## src/rtl/gpr_file_pkg.sv

```systemverilog
// Shared types and helpers for the multi-port GPR file.
// Optional parity storage is enabled with GPR_FILE_PARITY_EN.
package gpr_file_pkg;

   typedef enum logic {
      CLEAR = 1'b0,
      RUN   = 1'b1
   } state_t;

   localparam int PAR_MAX_W = 1024;

   function automatic int clog2_addr(input int depth);
      int w;
      w = 1;
      for (int i = 1; i < 31; i++) begin
         if ((32'sd1 <<< i) < depth) begin
            w = i + 1;
         end
      end
      return w;
   endfunction

   // Callers zero-extend narrower words, which leaves the XOR unchanged.
   function automatic logic even_parity(input logic [PAR_MAX_W-1:0] data);
      return ^data;
   endfunction

endpackage

```

## src/rtl/gpr_wr_arbiter.sv

```systemverilog
// Bypass resolver for one read port: finds the winning same-edge write to
// the read address (highest enabled write port wins).
module gpr_wr_arbiter
   import gpr_file_pkg::*;
#(
   parameter int DATA_W   = 32,
   parameter int AW       = 5,
   parameter int NUM_WR   = 1,
   parameter int ZERO_REG = 1
) (
   input  logic [NUM_WR-1:0]        wr_en,
   input  logic [NUM_WR*AW-1:0]     wr_addr,
   input  logic [NUM_WR*DATA_W-1:0] wr_data,
   input  logic [AW-1:0]            rd_addr,
   output logic                     hit,
   output logic [DATA_W-1:0]        data
);

   logic zero_blocked;

   assign zero_blocked = (ZERO_REG != 0) && (rd_addr == '0);

   // Ascending scan: a later (higher-index) match overrides an earlier one.
   always_comb begin
      hit  = 1'b0;
      data = '0;
      for (int p = 0; p < NUM_WR; p++) begin
         if (wr_en[p] && (wr_addr[p*AW +: AW] == rd_addr) && !zero_blocked) begin
            hit  = 1'b1;
            data = wr_data[p*DATA_W +: DATA_W];
         end else begin
            hit  = hit;
            data = data;
         end
      end
   end

endmodule

```

## src/rtl/gpr_file_mp.sv

```systemverilog
// Multi-port GPR file with write-first bypass and a post-reset clear sweep.
// Define GPR_FILE_PARITY_EN to add a per-entry even-parity bit and parity_err.
module gpr_file_mp
   import gpr_file_pkg::*;
#(
   parameter  int DATA_W   = 32,
   parameter  int DEPTH    = 32,
   parameter  int NUM_RD   = 2,
   parameter  int NUM_WR   = 1,
   parameter  int ZERO_REG = 1,
   localparam int AW       = clog2_addr(DEPTH)
) (
   input  logic                     clk,
   input  logic                     reset,
   input  logic [NUM_WR-1:0]        wr_en,
   input  logic [NUM_WR*AW-1:0]     wr_addr,
   input  logic [NUM_WR*DATA_W-1:0] wr_data,
   input  logic [NUM_RD*AW-1:0]     rd_addr,
   output logic [NUM_RD*DATA_W-1:0] rd_data,
   output logic                     ready
`ifdef GPR_FILE_PARITY_EN
   ,
   output logic [NUM_RD-1:0]        parity_err
`endif
);

`ifdef GPR_FILE_PARITY_EN
   localparam int EW = DATA_W + 1;
`else
   localparam int EW = DATA_W;
`endif

   state_t                     state;
   logic [AW-1:0]              clr_ptr;
   logic [EW-1:0]              mem [DEPTH];
   logic [NUM_RD-1:0]          byp_hit;
   logic [NUM_RD*DATA_W-1:0]   byp_data;

   function automatic logic [EW-1:0] make_entry(input logic [DATA_W-1:0] d);
`ifdef GPR_FILE_PARITY_EN
      return {even_parity(PAR_MAX_W'(d)), d};
`else
      return d;
`endif
   endfunction

   for (genvar r = 0; r < NUM_RD; r++) begin : g_byp
      gpr_wr_arbiter #(
         .DATA_W   (DATA_W),
         .AW       (AW),
         .NUM_WR   (NUM_WR),
         .ZERO_REG (ZERO_REG)
      ) u_arb (
         .wr_en   (wr_en),
         .wr_addr (wr_addr),
         .wr_data (wr_data),
         .rd_addr (rd_addr[r*AW +: AW]),
         .hit     (byp_hit[r]),
         .data    (byp_data[r*DATA_W +: DATA_W])
      );
   end

   // Storage has no reset so it can map onto RAM; the sweep clears it instead.
   always_ff @(posedge clk) begin
      if (!reset) begin
         if (state == CLEAR) begin
            mem[clr_ptr] <= '0;
         end else begin
            for (int p = 0; p < NUM_WR; p++) begin
               if (wr_en[p] && !((ZERO_REG != 0) && (wr_addr[p*AW +: AW] == '0))) begin
                  mem[wr_addr[p*AW +: AW]] <= make_entry(wr_data[p*DATA_W +: DATA_W]);
               end
            end
         end
      end
   end

   // Sweep/run control.
   always_ff @(posedge clk) begin
      if (reset) begin
         state   <= CLEAR;
         clr_ptr <= '0;
         ready   <= 1'b0;
      end else begin
         case (state)
            CLEAR: begin
               clr_ptr <= clr_ptr + AW'(1);
               if (clr_ptr == AW'(DEPTH - 1)) begin
                  state <= RUN;
                  ready <= 1'b1;
               end
            end
            RUN: begin
               ready <= 1'b1;
            end
            default: begin
               state   <= CLEAR;
               clr_ptr <= '0;
               ready   <= 1'b0;
            end
         endcase
      end
   end

   // Registered read ports: zero register, then bypass, then storage.
   always_ff @(posedge clk) begin
      if (reset || (state != RUN)) begin
         rd_data <= '0;
`ifdef GPR_FILE_PARITY_EN
         parity_err <= '0;
`endif
      end else begin
         for (int r = 0; r < NUM_RD; r++) begin
            if ((ZERO_REG != 0) && (rd_addr[r*AW +: AW] == '0)) begin
               rd_data[r*DATA_W +: DATA_W] <= '0;
`ifdef GPR_FILE_PARITY_EN
               parity_err[r] <= 1'b0;
`endif
            end else if (byp_hit[r]) begin
               rd_data[r*DATA_W +: DATA_W] <= byp_data[r*DATA_W +: DATA_W];
`ifdef GPR_FILE_PARITY_EN
               parity_err[r] <= 1'b0;
`endif
            end else begin
               rd_data[r*DATA_W +: DATA_W] <= mem[rd_addr[r*AW +: AW]][DATA_W-1:0];
`ifdef GPR_FILE_PARITY_EN
               parity_err[r] <= ^mem[rd_addr[r*AW +: AW]];
`endif
            end
         end
      end
   end

endmodule

```

## config.mk

```make
export PLATFORM = ihp-sg13g2
export DESIGN_NAME = gpr_file_mp
export DESIGN_NICKNAME = d
export VERILOG_FILES = /design/src/rtl/gpr_file_pkg.sv /design/src/rtl/gpr_wr_arbiter.sv /design/src/rtl/gpr_file_mp.sv
export SDC_FILE = /design/constraint.sdc
export NUM_CORES = 1
export LEC_CHECK = 0
export ABC_AREA = 1
export BUFFER_PORTS_ARGS = -buffer_cell sg13g2_buf_2
export CAP_MARGIN = 20
export CORE_ASPECT_RATIO = 0.75
export CORE_UTILIZATION = 30
export CTS_CLUSTER_DIAMETER = 200
export DETAILED_ROUTE_END_ITERATION = 8
export HOLD_SLACK_MARGIN = 0.08
export PLACE_DENSITY = 0.49
export SETUP_SLACK_MARGIN = 0.15
export SYNTH_ARGS = -nofsm -noshare
export SYNTH_HDL_FRONTEND = slang
export SYNTH_SLANG_ARGS = --single-unit
```

## constraint.sdc

```tcl
create_clock -name clk -period 2.2 [get_ports clk]
set_input_delay 0.44 -clock clk [delete_from_list [all_inputs] [get_ports clk]]
set_output_delay 0.44 -clock clk [all_outputs]
set_load 0.1 [all_outputs]
```

==> impl_metrics.env, run 1 <==
export IMPL_die_area_um2=446300
export IMPL_timing_reg2reg_setup_slack_ns=0.31
export IMPL_synthesis_area_um2=120100
export IMPL_postSynthAreaPerCell_um2=14.43
export IMPL_drt_pass1_iterations=5
export IMPL_whs_ns=0.2851
export IMPL_layout_net_count=10570
export IMPL_min_period_over_period=0.9241
export IMPL_post_synth_most_frequent_cells="nand2_1 (1922), o21ai_1 (1604), dfrbpq_1 (1095)"
export IMPL_critical_path_peak_fanout=7
export IMPL_root_buffer="buf_16"
export IMPL_drt_total_wl_um=391300
export IMPL_clkTransAtPathRegs_ns=0.03
export IMPL_hp_class="reg -> reg"
export IMPL_drt_initial_drc_count=4024
export IMPL_remaining_drc_errors=0
export IMPL_flow_area_growth_from_synthesis_pct=21.56
export IMPL_synth_top_area_share=0.4466
export IMPL_timing_setup_critical_path_class="in -> reg"
export IMPL_outcome="finished with violations"
export IMPL_avgViaCountPerCell=6.053
export IMPL_cts_max_level=5
export IMPL_site_rows=144
export IMPL_total_clock_sinks=1095
export IMPL_setup_violations_final=0
export IMPL_floorplan_tapcells=0
export IMPL_detailedPlace_worstSlack_ns=-0.3496
export IMPL_ys_ff_latch=1095
export IMPL_antenna_found_initial=3
export IMPL_placement_cell_area_um2=137000
export IMPL_most_area_hungry_cell_type_in_the_yosys_netlist="dfrbpq_1"
export IMPL_yosys_cell_count_top_type="nand2_1"
export IMPL_worst_setup_path_end_kind="flop"
export IMPL_critPathLaunchType="input pin"
export IMPL_wl_per_cell_um=37.17
export IMPL_timing_final_ws_setup_ns=0.1670
export IMPL_grt_overflow=0
export IMPL_fp_dieH_um=583.0
export IMPL_groute_usage_overall=0.1097
export IMPL_failing_checks="fanout limit"
export IMPL_period_needed_ns=2.033
export IMPL_via_count_of_the_first_global_routing_pass=63050
export IMPL_power_leakage_nw=16490
export IMPL_syn_instance_count=8321
export IMPL_max_cap_violations=0
export IMPL_post_route_cells_drive_above_1_share=0.1402
export IMPL_first_pass_grt_wire_length_um=542000
export IMPL_power_density_nw_per_um2=345.1
export IMPL_buffer_ports_inserted=114
export IMPL_cts_tree="built"
export IMPL_globalplace_congestion=0.5175
export IMPL_sequential_cell_area_um2=53640
export IMPL_dominantRegCellSynth="dfrbpq_1"
export IMPL_timing_worst_slew_pin_value_ns=0.3791
export IMPL_cp_data_arrival_time_ns=2.33
export IMPL_start_util=0.3022
export IMPL_io_pins=115
export IMPL_core_um2=397400
export IMPL_slew_headroom=0.8488
export IMPL_worst_ir_drop_vdd_mv=26.25
export IMPL_detailedPlacementHpwl_um=312600
export IMPL_clock_path_buffers=4
export IMPL_finalHoldViolCount=0
export IMPL_area_of_combinational_cells_with_multiple_inputs_um2=50090
export IMPL_synth_sequential_area_ratio=0.4466
export IMPL_fin_worst_skew_ns=0.02064
export IMPL_fill_cells=25740
export IMPL_floorplan_die_width_um=765.6
export IMPL_numCtsBuffers=186
export IMPL_design_area_um2=146000
export IMPL_ant_nets=0
export IMPL_count_of_different_cell_masters_after_synthesis=33
export IMPL_yosysWarningCount=1
export IMPL_worst_endpoint_required_ns=2.50
export IMPL_grt_start_max_net_pins=17
export IMPL_slew_violations=0
export IMPL_cts_hold_fix_buffers=0
export IMPL_max_freq_ghz=0.4919
export IMPL_synth_top_cells_by_area="dfrbpq_1 (45%), o21ai_1 (12%), nand2_1 (12%)"
export IMPL_clock_insertion_delay_at_the_later_pin_of_the_skew_report_ns=0.45
export IMPL_grt_setup_unrepaired="false"
export IMPL_power_total_mw=50.39
export IMPL_via_count=63720
export IMPL_pins_over_their_fanout_limit=1
==> metrics by stage <==
step / utilization / setup TNS (ns) / std cells
global placement: 0.3447 / -10.01 / 10320
detailed placement: 0.3447 / -8.655 / 10320
floorplan: - / 0 / 9415
global route: 0.3674 / 0 / 10530
CTS: 0.3671 / 0 / 10520
finish: 0.3674 / 0 / 10530
==> power breakdown <==
group | switching [mW] | internal, mW | total [mW]
logic | 2.26 | 1.16 | 3.43
registers | 0.0361 | 27.1 | 27.1
clock network | 6.94 | 12.9 | 19.9
==> registers in the layout, summed over array words and instances (netlist names) <==
name and flops:
ready 1, mem 1024, clr_ptr 5, rd_data 64
state 1
==> final timing paths <==
check | depth (start not counted) | start | endpoint
worst max-delay path | 14 | rd_addr[0] | rd_data[5]
worst min-delay path | 2 | mem[14][9] | mem[14][9]
worst min register to register | 2 | mem[14][9] | mem[14][9]
worst max register to register | 17 | state | mem[21][30]
==> routing by layer <==
metal	track usage	routed length (µm)	vias up
Metal1	-	-	31550
Metal2	0.2185	165600	29930
Metal3	0.2144	207600	2125
Metal4	0.002874	15370	111
Metal5	0.001868	2702	-
==> cell type report <==
cell class,instances,share of cell area
clock buffers,195,0.06058
multi-input cells,5880,0.3430
repair buffers,1719,0.1539
flip-flops and latches,1095,0.3674
tie cells,1095,0.05443
clock inverters,1,0.00003728
inverters,540,0.02055
diodes,1,0.00003728
==> timing repair <==
item | 4_1_cts | 5_1_grt
resized for setup | 0 | 10
setup buffers | 4 | 8
gates cloned | 0 | 0
pin swaps | 2 | 6
endpoints found under the setup margin | 64 | 381
==> cell families (layout without fill, tap and decap cells) <==
group                  Yosys count  in the layout  share of synthesized area
AND/OR/NAND/NOR               3398           3398                     0.2261
AO/OA/AOI/OAI                 2477           2477                     0.1901
other                            1           1096                 0.00006043
flip-flops                    1095           1095                     0.4466
buffers and inverters         1345           2455                     0.1365
XOR/XNOR                         4              4                  0.0004834
multiplexers                     1              1                  0.0001511
==> cells in the final DEF, fill, tap and decap left out <==
cell type and n:
buf_2 427, nand2_1 1920, nor2b_2 2, tiehi 1095, buf_1 652, nand4_1 2, inv_4 1, buf_16 245
nor2b_1 50, inv_2 3, nand3_1 562, nor3_2 7, o21ai_1 1604, dfrbpq_2 1, antennanp 1, inv_8 4
nand2b_1 268, dfrbpq_1 1094, mux2_1 1, xnor2_1 4, nor2_2 26, and2_1 2, buf_8 335, or2_1 2
a22oi_1 138, a21oi_1 705, nand3b_1 3, buf_4 255, nor2_1 334, inv_1 533, nor3_1 47, nand2_2 170
a21o_1 28, a221oi_1 2, and3_1 3
==> worst max-delay path, cell delays in order <==
cell     delay (ns)
buf_2          0.10
buf_2          0.15
nor2_1         0.25
buf_2          0.27
buf_2          0.23
nand3_1        0.11
and3_1         0.09
o21ai_1        0.04
nand2_1        0.06
nand2_1        0.05
nand2_2        0.14
nand2_2        0.07
nand2_1        0.19
nor2_1         0.13
Power figures use the tool's default switching activity.
==> inputs of run 2 (changes only) <==
--- a/config.mk
+++ b/config.mk
@@ -9,12 +9,14 @@
 export BUFFER_PORTS_ARGS = -buffer_cell sg13g2_buf_2
 export CAP_MARGIN = 20
 export CORE_ASPECT_RATIO = 0.75
-export CORE_UTILIZATION = 30
+export CORE_UTILIZATION = 45
 export CTS_CLUSTER_DIAMETER = 200
 export DETAILED_ROUTE_END_ITERATION = 8
 export HOLD_SLACK_MARGIN = 0.08
-export PLACE_DENSITY = 0.49
+export PLACE_DENSITY = 0.66
 export SETUP_SLACK_MARGIN = 0.15
+export SLEW_MARGIN = 20
 export SYNTH_ARGS = -nofsm -noshare
 export SYNTH_HDL_FRONTEND = slang
 export SYNTH_SLANG_ARGS = --single-unit
+export TNS_END_PERCENT = 20
==> run 2 against run 1 <==
  * The flow still finishes with violations (fanout limit)
  * Critical path depth rose by 1
  * Die area fell by 32%
  * Global-route usage rose by 3.7 points
  * Worst hold slack improved by 0.0010 ns
  * Sequential share of layout area rose by 0.81 points
  * Sequential power barely moved
  * Via count rose by 2.0%
  * Non-clock buffer count fell by 97
  * Fmax fell by 6.0%
  * Largest power group unchanged
  * Combinational power fell by 6.4%
  * Total power fell by 1.0%
  * Register-to-register slack got worse by 0.09 ns
==> impl_metrics.env, run 2 (synthesis gave the netlist of run 1 again) <==
export IMPL_outcome="finished with violations"
export IMPL_failing_checks="fanout limit"
export IMPL_numCtsBuffers=186
export IMPL_power_density_nw_per_um2=349.1
export IMPL_buffer_ports_inserted=114
export IMPL_antenna_found_initial=1
export IMPL_worst_endpoint_required_ns=2.52
export IMPL_via_count=64980
export IMPL_critical_path_peak_fanout=8
export IMPL_die_area_um2=304700
export IMPL_pins_over_their_fanout_limit=3
export IMPL_globalplace_congestion=0.5500
export IMPL_post_route_cells_drive_above_1_share=0.1256
export IMPL_cts_tree="built"
export IMPL_cp_data_arrival_time_ns=2.49
export IMPL_detailedPlacementHpwl_um=284700
export IMPL_start_util=0.4556
export IMPL_first_pass_grt_wire_length_um=506000
export IMPL_groute_usage_overall=0.1464
export IMPL_root_buffer="buf_16"
export IMPL_floorplan_tapcells=0
export IMPL_worst_setup_path_end_kind="flop"
export IMPL_drt_pass1_iterations=5
export IMPL_fin_util=0.5419
export IMPL_placement_cell_area_um2=133900
export IMPL_holdCritStartpoint="mem[19][0]"
export IMPL_timing_setup_critical_path_class="in -> reg"
export IMPL_mostFrequentLayoutCell="nand2_1"
export IMPL_flow_area_growth_from_synthesis_pct=18.95
export IMPL_timing_worst_slew_pin_value_ns=0.4206
export IMPL_route_layer_metal2_wl_um=147700
export IMPL_max_cap_violations=0
export IMPL_setup_violations_final=0
export IMPL_cp_startpoint="rd_addr[6]"
export IMPL_slew_headroom=0.8323
export IMPL_source_of_the_worst_register_to_register_timing_path="state"
export IMPL_max_freq_ghz=0.4621
export IMPL_design_area_um2=142900
export IMPL_clock_insertion_delay_at_the_later_pin_of_the_skew_report_ns=0.45
export IMPL_final_cell_mix="nand2_1 (1922), o21ai_1 (1604), tiehi (1095), dfrbpq_1 (1094), buf_1 (717)"
export IMPL_cts_hold_fix_buffers=0
export IMPL_total_clock_sinks=1095
export IMPL_top_layer_in_use="Metal5"
export IMPL_wl_metal3_um=182000
export IMPL_remaining_drc_errors=0
export IMPL_ant_nets=0
export IMPL_min_period_over_period=0.9836
export IMPL_wl_per_cell_um=34.40
export IMPL_grt_overflow=0
export IMPL_period_needed_ns=2.164
export IMPL_power_leakage_nw=8407
export IMPL_critPathLaunchType="input pin"
export IMPL_floorplan_die_width_um=631.6
export IMPL_finalHoldViolCount=0
export IMPL_drt_total_wl_um=358800
export IMPL_hp_class="reg -> reg"
export IMPL_worst_ir_drop_vdd_mv=13.70
export IMPL_clock_path_buffers=4
export IMPL_avgViaCountPerCell=6.230
export IMPL_largest_register_ff_count=1024
export IMPL_via_count_of_the_first_global_routing_pass=62150
export IMPL_grt_setup_unrepaired="false"
export IMPL_io_pins=115
export IMPL_core_um2=263700
export IMPL_cts_max_level=5
export IMPL_top_register="mem"
export IMPL_fp_dieH_um=482.4
export IMPL_slew_violations=0
export IMPL_site_rows=117
export IMPL_drt_initial_drc_count=5459
export IMPL_layout_top_registers="mem: 1024 flops, rd_data: 64 flops, clr_ptr: 5 flops"
export IMPL_fin_worst_skew_ns=0.02759
export IMPL_layout_net_count=10470
export IMPL_grt_start_max_net_pins=17
export IMPL_routed_wl_metal4_um=25080
export IMPL_clkTransAtPathRegs_ns=0.03
## run 2: cell types whose count changed in the layout (fill, tap and decap cells not counted)
cell and change:
antennanp +1, buf_1 +65, buf_16 -27, buf_2 -33, buf_4 -36, buf_8 -66, nand2_1 +2, nand2_2 -2
nor2_1 +1, nor2_2 -1, nor2b_1 +1, nor2b_2 -1
## run 2: routing by layer
layer	up-vias	GRT usage
Metal1	31340	-
Metal5	-	0.004334
Metal4	172	0.009363
Metal2	30060	0.2969
Metal3	3407	0.2749
## run 2: repair_timing
item / in CTS / in global routing
pin swaps: 2 / 4
setup endpoints to repair: 10 / 606
setup buffers: 4 / 7
resized for setup: 0 / 3
## run 2: area by class of cell
class | count | area, µm²
Multi-Input combinational cell | 5880 | 50070
Fill cell | 14790 | 120800
Sequential cell | 1095 | 53640
Tie cell | 1095 | 7947
Antenna cell | 2 | 10.89
Inverter | 540 | 3001
Clock inverter | 1 | 5.443
Clock buffer | 195 | 8845
Timing Repair Buffer | 1622 | 19350
## run 2: worst paths after layout
check             depth (start not counted)          end  slack [ns]
hold reg to reg                           2   mem[19][0]        0.29
hold / removal                            2   mem[19][0]        0.29
setup reg to reg                         16  rd_data[53]        0.22
setup / recovery                         15  rd_data[37]        0.04
## run 2: metrics by stage
stage | hold slack (ns) | worst slack [ns] | std cells | power [mW] | TNS, ns
after floorplan | 0.2636 | 0.4100 | 9415 | 29.02 | 0
after global placement | 0.2758 | -0.2536 | 10220 | 30.33 | -3.242
after detailed placement | 0.2811 | -0.3781 | 10220 | 30.38 | -8.630
after CTS | 0.1820 | 0.1227 | 10420 | 49.66 | 0
after global routing | 0.1748 | 0.1317 | 10430 | 50.80 | 0
final | 0.2861 | 0.03604 | 10430 | 49.88 | 0
## run 2: power breakdown
group          internal (mW)  switching, mW
registers               27.1         0.0361
clock network           12.9           6.66
logic                   1.05           2.16
total                   41.0           8.85
## run 2: critical path, stage by stage
cell,delay [ns]
buf_2,0.13
inv_1,0.20
buf_2,0.20
buf_8,0.12
buf_1,0.22
a21oi_1,0.14
o21ai_1,0.11
a21oi_1,0.11
nor3_1,0.07
o21ai_1,0.12
nand2_1,0.32
buf_8,0.15
nand2_2,0.05
nand2_2,0.05
nor2_2,0.05
